File: src/rtl/cordic_pkg.sv
// Shared constants and helpers for the pipelined CORDIC engine: mode enum,
// arctangent table, gain constant and quarter-turn angle.
package cordic_pkg;

  typedef enum logic {
    MODE_ROT = 1'b0,
    MODE_VEC = 1'b1
  } mode_e;

  // atan(2^-i) as a 32-bit binary angle (2^32 = one full turn).
  function automatic logic [31:0] atan32(input int i);
    case (i)
      0:  return 32'h20000000;
      1:  return 32'h12E4051E;
      2:  return 32'h09FB385B;
      3:  return 32'h051111D4;
      4:  return 32'h028B0D43;
      5:  return 32'h0145D7E1;
      6:  return 32'h00A2F61E;
      7:  return 32'h00517C55;
      8:  return 32'h0028BE53;
      9:  return 32'h00145F2F;
      10: return 32'h000A2F98;
      11: return 32'h000517CC;
      12: return 32'h00028BE6;
      13: return 32'h000145F3;
      14: return 32'h0000A2FA;
      15: return 32'h0000517D;
      16: return 32'h000028BE;
      17: return 32'h0000145F;
      18: return 32'h00000A30;
      19: return 32'h00000518;
      20: return 32'h0000028C;
      21: return 32'h00000146;
      22: return 32'h000000A3;
      23: return 32'h00000051;
      24: return 32'h00000029;
      25: return 32'h00000014;
      26: return 32'h0000000A;
      27: return 32'h00000005;
      28: return 32'h00000003;
      29: return 32'h00000001;
      default: return 32'h00000000;
    endcase
  endfunction

  // Rounded arctangent for stage i at an angle width of aw bits.
  function automatic logic [31:0] atan_val(input int i, input int aw);
    logic [63:0] v;
    v = {32'd0, atan32(i)} + (64'd1 << (31 - aw));
    v = v >> (32 - aw);
    return v[31:0];
  endfunction

  // round(0.6072529 * 2^(w-1)), derived from a 32-bit fraction of K.
  function automatic logic [31:0] k_q(input int w);
    logic [63:0] v;
    v = 64'd2608131496 + (64'd1 << (32 - w));
    v = v >> (33 - w);
    return v[31:0];
  endfunction

  function automatic logic [31:0] quarter_turn(input int aw);
    return 32'd1 << (aw - 2);
  endfunction

endpackage

File: src/rtl/cordic_stage.sv
// One CORDIC micro-rotation register stage with shift index I; sideband
// (valid, mode, tag) is registered alongside the data.
module cordic_stage
  import cordic_pkg::*;
#(
  parameter int XW = 18,
  parameter int AW = 16,
  parameter int TAG_W = 4,
  parameter int I = 0,
  parameter logic [AW-1:0] ATAN = '0
) (
  input  logic                 clk,
  input  logic                 rst,
  input  logic                 en,
  input  logic                 valid_d,
  input  logic                 mode_d,
  input  logic signed [XW-1:0] x_d,
  input  logic signed [XW-1:0] y_d,
  input  logic [AW-1:0]        z_d,
  input  logic [TAG_W-1:0]     tag_d,
  output logic                 valid_q,
  output logic                 mode_q,
  output logic signed [XW-1:0] x_q,
  output logic signed [XW-1:0] y_q,
  output logic [AW-1:0]        z_q,
  output logic [TAG_W-1:0]     tag_q
);

  logic                 d_pos;
  logic signed [XW-1:0] x_sh, y_sh, x_nx, y_nx;
  logic [AW-1:0]        z_nx;

  always_comb begin
    // Vectoring drives y to zero, rotation drives z to zero.
    d_pos = (mode_e'(mode_d) == MODE_VEC) ? y_d[XW-1] : ~z_d[AW-1];
    x_sh  = x_d >>> I;
    y_sh  = y_d >>> I;
    if (d_pos) begin
      x_nx = x_d - y_sh;
      y_nx = y_d + x_sh;
      z_nx = z_d - ATAN;
    end else begin
      x_nx = x_d + y_sh;
      y_nx = y_d - x_sh;
      z_nx = z_d + ATAN;
    end
  end

  always_ff @(posedge clk) begin
    if (rst) begin
      valid_q <= 1'b0;
      mode_q  <= 1'b0;
      x_q     <= '0;
      y_q     <= '0;
      z_q     <= '0;
      tag_q   <= '0;
    end else if (en) begin
      valid_q <= valid_d;
      mode_q  <= mode_d;
      x_q     <= x_nx;
      y_q     <= y_nx;
      z_q     <= z_nx;
      tag_q   <= tag_d;
    end
  end

endmodule

File: src/rtl/cordic_pipe.sv
// Fully pipelined CORDIC: quadrant pre-rotation, STAGES micro-rotations and
// a gain/saturation stage, all stalled together by a single advance enable.
module cordic_pipe
  import cordic_pkg::*;
#(
  parameter int W = 16,
  parameter int AW = 16,
  parameter int STAGES = 14,
  parameter int TAG_W = 4
) (
  input  logic             clk,
  input  logic             rst,
  input  logic             in_valid,
  output logic             in_ready,
  input  logic             in_mode,
  input  logic [W-1:0]     x_in,
  input  logic [W-1:0]     y_in,
  input  logic [AW-1:0]    z_in,
  input  logic [TAG_W-1:0] tag_in,
  output logic             out_valid,
  input  logic             out_ready,
  output logic [W-1:0]     x_out,
  output logic [W-1:0]     y_out,
  output logic [AW-1:0]    z_out,
  output logic [TAG_W-1:0] tag_out,
  output logic             mode_out
);

  localparam int XW = W + 2;
  localparam int PW = XW + W + 1;
  localparam logic [31:0] QT32 = quarter_turn(AW);
  localparam logic [AW-1:0] QT = QT32[AW-1:0];
  localparam logic [31:0] KQ32 = k_q(W);
  localparam logic signed [PW-1:0] KQ = {{(PW-W){1'b0}}, KQ32[W-1:0]};

  // Handshake: a sample moves into the pipe when in_valid & in_ready; a
  // result leaves when out_valid & out_ready. The whole pipe moves only on
  // advance, so a stalled result holds every register, valid bits included.
  logic advance;
  assign advance  = ~out_valid | out_ready;
  assign in_ready = advance;

  logic signed [XW-1:0] xe, ye, pr_x, pr_y;
  logic [AW-1:0]        pr_z;
  assign xe = {{2{x_in[W-1]}}, x_in};
  assign ye = {{2{y_in[W-1]}}, y_in};

  always_comb begin
    pr_x = xe;
    pr_y = ye;
    pr_z = z_in;
    if (mode_e'(in_mode) == MODE_ROT) begin
      case (z_in[AW-1:AW-2])
        2'b01: begin pr_x = -ye; pr_y = xe;  pr_z = z_in - QT; end
        2'b10: begin pr_x = ye;  pr_y = -xe; pr_z = z_in + QT; end
        default: ;
      endcase
    end else if (x_in[W-1]) begin
      if (!y_in[W-1]) begin
        pr_x = ye;  pr_y = -xe; pr_z = z_in + QT;
      end else begin
        pr_x = -ye; pr_y = xe;  pr_z = z_in - QT;
      end
    end
  end

  logic                 p_valid, p_mode;
  logic signed [XW-1:0] p_x, p_y;
  logic [AW-1:0]        p_z;
  logic [TAG_W-1:0]     p_tag;

  always_ff @(posedge clk) begin
    if (rst) begin
      p_valid <= 1'b0;
      p_mode  <= 1'b0;
      p_x     <= '0;
      p_y     <= '0;
      p_z     <= '0;
      p_tag   <= '0;
    end else if (advance) begin
      p_valid <= in_valid;
      p_mode  <= in_mode;
      p_x     <= pr_x;
      p_y     <= pr_y;
      p_z     <= pr_z;
      p_tag   <= tag_in;
    end
  end

  logic                 c_valid [0:STAGES];
  logic                 c_mode  [0:STAGES];
  logic signed [XW-1:0] c_x     [0:STAGES];
  logic signed [XW-1:0] c_y     [0:STAGES];
  logic [AW-1:0]        c_z     [0:STAGES];
  logic [TAG_W-1:0]     c_tag   [0:STAGES];

  assign c_valid[0] = p_valid;
  assign c_mode[0]  = p_mode;
  assign c_x[0]     = p_x;
  assign c_y[0]     = p_y;
  assign c_z[0]     = p_z;
  assign c_tag[0]   = p_tag;

  for (genvar g = 0; g < STAGES; g++) begin : g_stage
    localparam logic [31:0] A32 = atan_val(g, AW);
    cordic_stage #(
      .XW(XW), .AW(AW), .TAG_W(TAG_W), .I(g), .ATAN(A32[AW-1:0])
    ) u_stage (
      .clk(clk), .rst(rst), .en(advance),
      .valid_d(c_valid[g]), .mode_d(c_mode[g]),
      .x_d(c_x[g]), .y_d(c_y[g]), .z_d(c_z[g]), .tag_d(c_tag[g]),
      .valid_q(c_valid[g+1]), .mode_q(c_mode[g+1]),
      .x_q(c_x[g+1]), .y_q(c_y[g+1]), .z_q(c_z[g+1]), .tag_q(c_tag[g+1])
    );
  end

  function automatic logic [W-1:0] sat(input logic signed [PW-1:0] v);
    if (v[PW-1:W-1] == {(PW-W+1){v[PW-1]}}) return v[W-1:0];
    return v[PW-1] ? {1'b1, {(W-1){1'b0}}} : {1'b0, {(W-1){1'b1}}};
  endfunction

  logic signed [PW-1:0] xm, ym, gx, gy;
  always_comb begin
    xm = PW'(c_x[STAGES]);
    ym = PW'(c_y[STAGES]);
    gx = (xm * KQ) >>> (W - 1);
    gy = (ym * KQ) >>> (W - 1);
  end

  always_ff @(posedge clk) begin
    if (rst) begin
      out_valid <= 1'b0;
      mode_out  <= 1'b0;
      x_out     <= '0;
      y_out     <= '0;
      z_out     <= '0;
      tag_out   <= '0;
    end else if (advance) begin
      out_valid <= c_valid[STAGES];
      mode_out  <= c_mode[STAGES];
      x_out     <= sat(gx);
      y_out     <= sat(gy);
      z_out     <= c_z[STAGES];
      tag_out   <= c_tag[STAGES];
    end
  end

endmodule

File: config.mk
export PLATFORM = ihp-sg13g2
export DESIGN_NAME = cordic_pipe
export DESIGN_NICKNAME = d
export VERILOG_FILES = /design/src/rtl/cordic_pkg.sv /design/src/rtl/cordic_stage.sv /design/src/rtl/cordic_pipe.sv
export SDC_FILE = /design/constraint.sdc
export NUM_CORES = 2
export LEC_CHECK = 0
export ABC_AREA = 1
export BUFFER_PORTS_ARGS = -buffer_cell sg13g2_buf_4
export CORE_ASPECT_RATIO = 1.25
export CORE_MARGIN = 17
export CORE_UTILIZATION = 35
export CTS_CLUSTER_DIAMETER = 60
export CTS_CLUSTER_SIZE = 6
export DETAILED_ROUTE_END_ITERATION = 8
export GPL_ROUTABILITY_DRIVEN = 0
export PLACE_DENSITY = 0.56
export SYNTH_ARGS = -nofsm -noshare
export SYNTH_HDL_FRONTEND = slang
export SYNTH_SLANG_ARGS = --single-unit
export TNS_END_PERCENT = 50
File: constraint.sdc
create_clock -name clk -period 6 [get_ports clk]
set_input_delay 0 -clock clk [delete_from_list [all_inputs] [get_ports clk]]
set_output_delay 0 -clock clk [all_outputs]
set_load 0.02 [all_outputs]
Yosys cells after proc, flatten, opt, wreduce, memory -nomap -nowiden
Index checks and enable logic that the tools add are counted.
{ "totals": {"word_cells": 285, "input_bits": 57, "output_inout_bits": 55, "regBits": 924} }
{ "classes": {"mul": 2, "n_eq_ne": 4, "add_sub_neg": 87, "mux": 80, "bitwise": 16} }
{ "op_table": {"columns": ["operator", "count"], "rows": [
  ["$mux 18", 34],
  ["$mux 16", 23],
  ["$pmux 18 s2", 2],
  ["$mul 18x15->33 const B", 2],
  ["$add 18x10->18", 2],
  ["$add 18x11->18", 2],
  ["$add 18x12->18", 2],
  ["$add 18x13->18", 2],
  ["$add 18x14->18", 2],
  ["$add 18x15->18", 2],
  ["$add 18x16->18", 2],
  ["$add 18x17->18", 2],
  ["$add 18x5->18", 2],
  ["$add 18x6->18", 2],
  ["$add 18x7->18", 2],
  ["$add 18x8->18", 2],
  ["$add 18x9->18", 2],
  ["$neg 16->18", 2],
  ["$sub 18x10->18", 2],
  ["$sub 18x11->18", 2],
  ["$sub 18x12->18", 2],
  ["$sub 18x13->18", 2],
  ["$sub 18x14->18", 2],
  ["$sub 18x15->18", 2],
  ["other kinds (46)", 88]
]} }

Logic depth before layout (Yosys ltp)
{ "logic_depth": {"depth_word": 6, "ltp_mapped": 42, "depth_no_buf": 38} }

Hierarchy
From an unflattened synthesis, not the netlist that was laid out.
{ "unflattened": {"cells_unflattened": 12323, "hier_area_um2": 150395.6} }
{ "modules_own_cells": {"columns": ["module", "instances", "seq_area_each_um2", "cells_per_inst", "area_each_um2"], "rows": [
  ["cordic_pipe", 1, 5388.8, 3506, 37175.8],
  ["cordic_stage (g_stage[2].u_stage)", 1, 2841.4, 696, 8701.9],
  ["cordic_stage (g_stage[1].u_stage)", 1, 2841.4, 694, 8680.0],
  ["cordic_stage (g_stage[4].u_stage)", 1, 2841.4, 670, 8422.4],
  ["cordic_stage (g_stage[3].u_stage)", 1, 2841.4, 670, 8415.1],
  ["cordic_stage (g_stage[0].u_stage)", 1, 2792.4, 702, 8242.8],
  ["cordic_stage (g_stage[5].u_stage)", 1, 2841.4, 638, 8133.9],
  ["cordic_stage (g_stage[6].u_stage)", 1, 2841.4, 645, 8093.9],
  ["cordic_stage (g_stage[7].u_stage)", 1, 2841.4, 635, 8081.3],
  ["cordic_stage (g_stage[11].u_stage)", 1, 2841.4, 584, 7907.1],
  ["cordic_stage (g_stage[8].u_stage)", 1, 2841.4, 606, 7905.3],
  ["cordic_stage (g_stage[9].u_stage)", 1, 2841.4, 574, 7716.6],
  ["cordic_stage (g_stage[13].u_stage)", 1, 2841.4, 556, 7678.5],
  ["cordic_stage (g_stage[10].u_stage)", 1, 2841.4, 579, 7640.4],
  ["cordic_stage (g_stage[12].u_stage)", 1, 2841.4, 568, 7600.5]
]} }

Worst setup path before layout
OpenSTA, ideal clock, no wires.
{ "synth_path": {"path_kind": "register to register", "startpoint": "register g_stage[13].u_stage.y_q[14]", "endpoint": "register y_out[4]", "path_buffers": 6, "slack_ns": 3.138, "arrival_ns": 2.739, "path_stages_with_launch": 34, "setup_ns": 0.123, "path_cell_list": "dfrbpq_1 -> buf_16 -> nand2_1 -> buf_4 -> nand3_1 -> buf_2 -> o21ai_1 -> xnor2_1 -> nand2_1 -> nand2_1 -> xor2_1 -> xor2_1 -> xor2_1 -> xnor2_1 -> xnor2_1 -> xnor2_1 -> or2_1 -> buf_2 -> nand2_2 -> nor2_1 -> and2_1 -> nand2_1 -> nand2_2 -> nand2_2 -> nand2_2 -> nand2_2 -> nand2_2 -> nor2b_2 -> nand2_1 -> nand2_2 -> buf_8 -> buf_16 -> nand2_2 -> a21oi_2"} }
{ "synth_between": {"elab_chain_len": 6, "elab_cells_between_ends": 8} }
{ "synth_lines": {"columns": ["item", "line_no", "source"], "rows": [
  ["start, declared", "cordic_stage.sv:24", "output logic signed [XW-1:0] y_q,"],
  ["start signal, assigned", "cordic_stage.sv:61", "y_q <= y_nx;"],
  ["$mul 18x15->33 *", "cordic_pipe.sv:127", "gy = (ym * KQ) >>> (W - 1);"],
  ["$eq 4x4->1", "cordic_pipe.sv:118", "if (v[PW-1:W-1] == {(PW-W+1){v[PW-1]}}) return v[W-1:0];"],
  ["$mux 1", "cordic_pipe.sv:118", null],
  ["$mux 1", "cordic_pipe.sv:138", "end else if (advance) begin"],
  ["$mux 1", "cordic_pipe.sv:131", "if (rst) begin"],
  ["$mux 16 *", "cordic_pipe.sv:119", "return v[PW-1] ? {1'b1, {(W-1){1'b0}}} : {1'b0, {(W-1){1'b1}}};"],
  ["end signal, assigned", "cordic_pipe.sv:142", "y_out <= sat(gy);"],
  ["end, declared", "cordic_pipe.sv:23", "output logic [W-1:0] y_out,"]
]} }
Mark *: on every way between the ends. The rest lies on a longest branch, timed or not. The select of a mux whose other input is x is not followed.
A chain may end at the register's enable or synchronous reset.

Worst setup path in the final report
{ "layout_path": {"startpoint": "register g_stage[13].u_stage.x_q[13]", "endpoint": "register x_out[1]"} }
{ "layout_between": {"elab_chain_len": 6, "elab_cells_between_ends": 8} }
{ "layout_lines": {"columns": ["item", "line_no", "source"], "rows": [
  ["start, declared", "cordic_stage.sv:23", "output logic signed [XW-1:0] x_q,"],
  ["start signal, assigned", "cordic_stage.sv:60", "x_q <= x_nx;"],
  ["$mul 18x15->33 *", "cordic_pipe.sv:126", "gx = (xm * KQ) >>> (W - 1);"],
  ["$eq 4x4->1", "cordic_pipe.sv:118", null],
  ["$mux 1", "cordic_pipe.sv:118", null],
  ["$mux 1", "cordic_pipe.sv:138", null],
  ["$mux 1", "cordic_pipe.sv:131", null],
  ["$mux 16 *", "cordic_pipe.sv:119", null],
  ["end signal, assigned", "cordic_pipe.sv:141", "x_out <= sat(gx);"],
  ["end, declared", "cordic_pipe.sv:22", "output logic [W-1:0] x_out,"]
]} }
Marks and branches as above.

==> metrics.cfg <==
[finish]
layout_common_cells=nand2_1 (1809), a21oi_1 (1387), o21ai_1 (1303), inv_1 (1220), xnor2_1 (1199)
finalNonFillerCells=13100
final_common_cell=nand2_1
drive_gt1_share_pct=5.72
syn2layout_area_growth_pct=11.6
fillers=27300
multi_input_area_um2=85400
nets=13100
num_antenna_cells=0
seq_area_um2=45100

[run]
max-cap-violations=0

[logic_synthesis]
syn_area_um2=147000
synth-xor-area-share_pct=15.3
yosysSeqAreaShare_pct=30.8
synth_comb_area_leader=simple AND/OR/NAND/NOR gates
avgSynthCellArea_um2=12.2
synth_warnings=1
netlist_instances=12000
ys_ff_latch=921
synth_mux_area_share_pct=0
synthDistinctLibCells=40
synthSimpleGateAreaFrac_pct=24.4
synth_compound_area_share_pct=18.6

[sta]
clock_skew_ps=43.9
drv_fanout=1
tightest_slew_ps=532
hold_viol_final=0
drv_slew=0
slew_headroom_pct=78.8
rsz0062_at_grt=false
tns_ps=0
period_minus_slack_ps=3800
post-route-period-util_pct=63.3
setup_violations=0
fmax_ghz=0.263

[routing]
dr.pass1.iters=5
wl_metal4_mm=12.7
vias=74200
via_per_inst=5.64
routedWlPerCell_um=22.3
routed_wl_mm=293
wl_metal3_mm=104
drcViolationCount=0
drt_iter0_drc=3891
drtAntennaViolNets=0
metal2_length_mm=176

[global_route]
antenna_found_initial=2
grt_start_max_net_pins=17
overflow=0
grt_pass1_wl_mm=455
grt_usage_pct=7.94
grt_pass1_vias=70700

[clocking]
htreeDepth=5
cts_made_buffers=222
cts_setup_buffers=0
clock_latency_ps=460
cts_tree=built
cts_max_path_buffers=4
cts_sinks=921
cts-root-buf=buf_16
cts.reportedPaths.clkPinSlew_ps=20

[worst_setup_path]
worstSetupEndpoint=x_out[1]
critPathRequiredTime_ps=6310
rrSetupSlack_ps=2200
critPathArrivalTime_ps=4110
r2r_end=x_out[1]
r2r_cells=27
startpoint_type=flip-flop
cp_max_fo=8
cp-startpoint=g_stage[13].u_stage.x_q[13]
critPathCaptureType=flip-flop
r2r-start=g_stage[13].u_stage.x_q[13]
path_class=flip-flop to flip-flop

[placed_design]
dpl.hpwl_mm=240
portBuffers=111
placed_cells=12700

[outcome]
status=finished, violations left
violations=fanout limit

[floorplan]
row_count=190
dieArea_um2=465000
ios=112
coreArea_um2=415000
die_w_um=613
initial_core_util_pct=35.3
tap_cells=0
die_y_um=758

[min_path]
hold_class=input pin to flip-flop

## critical path, cell delays in order (launching register included)
cell,delay (ps)
dfrbpq_1,230
buf_1,250
nand2_1,330
nand2_2,160
xnor2_1,150
xnor2_1,140
xnor2_1,150
xnor2_1,140
xor2_1,170
xnor2_1,140
xnor2_1,130
xnor2_1,130
xnor2_1,170
xor2_1,200
inv_1,110
nand2_2,60
inv_1,50
a21oi_1,90
nand2_2,70
nand2_2,30
nand2_2,50
nand2_2,40
nand4_1,100
nand2_2,130
buf_1,240
nand2_1,110
nand2_2,50
a21oi_2,50
## final cells by class
| class | instances | area share [%] |
|---|---|---|
| Timing Repair Buffer | 885 | 5.10 |
| Inverter | 1247 | 4.24 |
| Clock inverter | 50 | 0.199 |
| Multi-Input combinational cell | 8873 | 52.2 |
| Clock buffer | 244 | 6.64 |
| Tie cell | 921 | 4.08 |
| Sequential cell | 921 | 27.6 |
## stage by stage
step                      utilization [%]  hold slack, ps  instance area (um^2)  setup WS (ps)
final                                39.4             227                164000           2200
after global routing                 39.4            21.8                164000           1660
after CTS                            39.3            5.88                163000           2170
after detailed placement             36.2             205                150000           2190
after global placement               36.2             210                150000           2220
after floorplan                         -             122                153000           3140
## cells in the mapped netlist, drive strengths merged
master / count / area, um^2
or2: 41 / 376
nand3b: 51 / 648
xor2: 343 / 4980
nor2: 1088 / 8000
nor2b: 161 / 1490
and4: 3 / 43.5
tiehi: 1 / 7.26
dfrbpq: 921 / 45100
a21o: 40 / 510
nand3: 458 / 4150
and2: 108 / 980
nand2b: 371 / 3430
nor4: 9 / 98.0
nand4: 25 / 272
xnor2: 1199 / 17400
a22oi: 63 / 683
and3: 7 / 88.9
inv: 1247 / 6940
a21oi: 1432 / 13200
buf: 965 / 9170
a221oi: 72 / 1050
nand2: 2034 / 15600
o21ai: 1303 / 11800
nor3: 65 / 597
dlygate4sd2: 2 / 29.0
## flip-flops by register name (all words and copies together), names as in the netlist, 14 cells and up
register and cells:
g_stage.u_stage.y_q 252, p_y 17, g_stage.u_stage.mode_q 14, x_out 16
g_stage.u_stage.z_q 224, g_stage.u_stage.x_q 251, p_z 16, y_out 16
g_stage.u_stage.valid_q 14, p_x 17, z_out 16, g_stage.u_stage.tag_q 56
## how the worst min path moves through the flow
stage / cells after the start / slack, ps / from / endpoint
after CTS: 7 / 6 / z_in[14] / p_y[6]
after floorplan: 2 / 120 / rst / x_out[15]
after global routing: 4 / 20 / tag_in[1] / p_tag[1]
after global placement: 3 / 210 / y_in[2] / p_y[2]
final: 4 / 230 / tag_in[1] / p_tag[1]
after detailed placement: 3 / 200 / x_in[2] / p_x[2]
## repair_timing
item	4_1_cts	5_1_grt
hold endpoints to repair	67	17
hold buffers	108	16
gates resized for setup	0	0
## cell families (layout without fill, tap and decap cells)
| kind of cell | Yosys count | in the layout |
|---|---|---|
| buffers and inverters | 2214 | 2426 |
| and+or+nand+nor | 4421 | 4421 |
| DFF | 921 | 921 |
| other | 1 | 921 |
| xor gates and xnor gates | 1542 | 1542 |
| AOI/OAI and AO/OA | 2910 | 2910 |
## metal layers
layer	vias to the layer above	global-route usage (%)	share of wire, %
Metal1	40300	-	-
Metal2	32500	22.3	60
Metal3	1410	10.4	36
Metal4	4	0.228	4.3
Metal5	-	0	0.0017
Power is not shown: default switching activity piles up to over one toggle a cycle in this logic, so the estimate is an artifact.
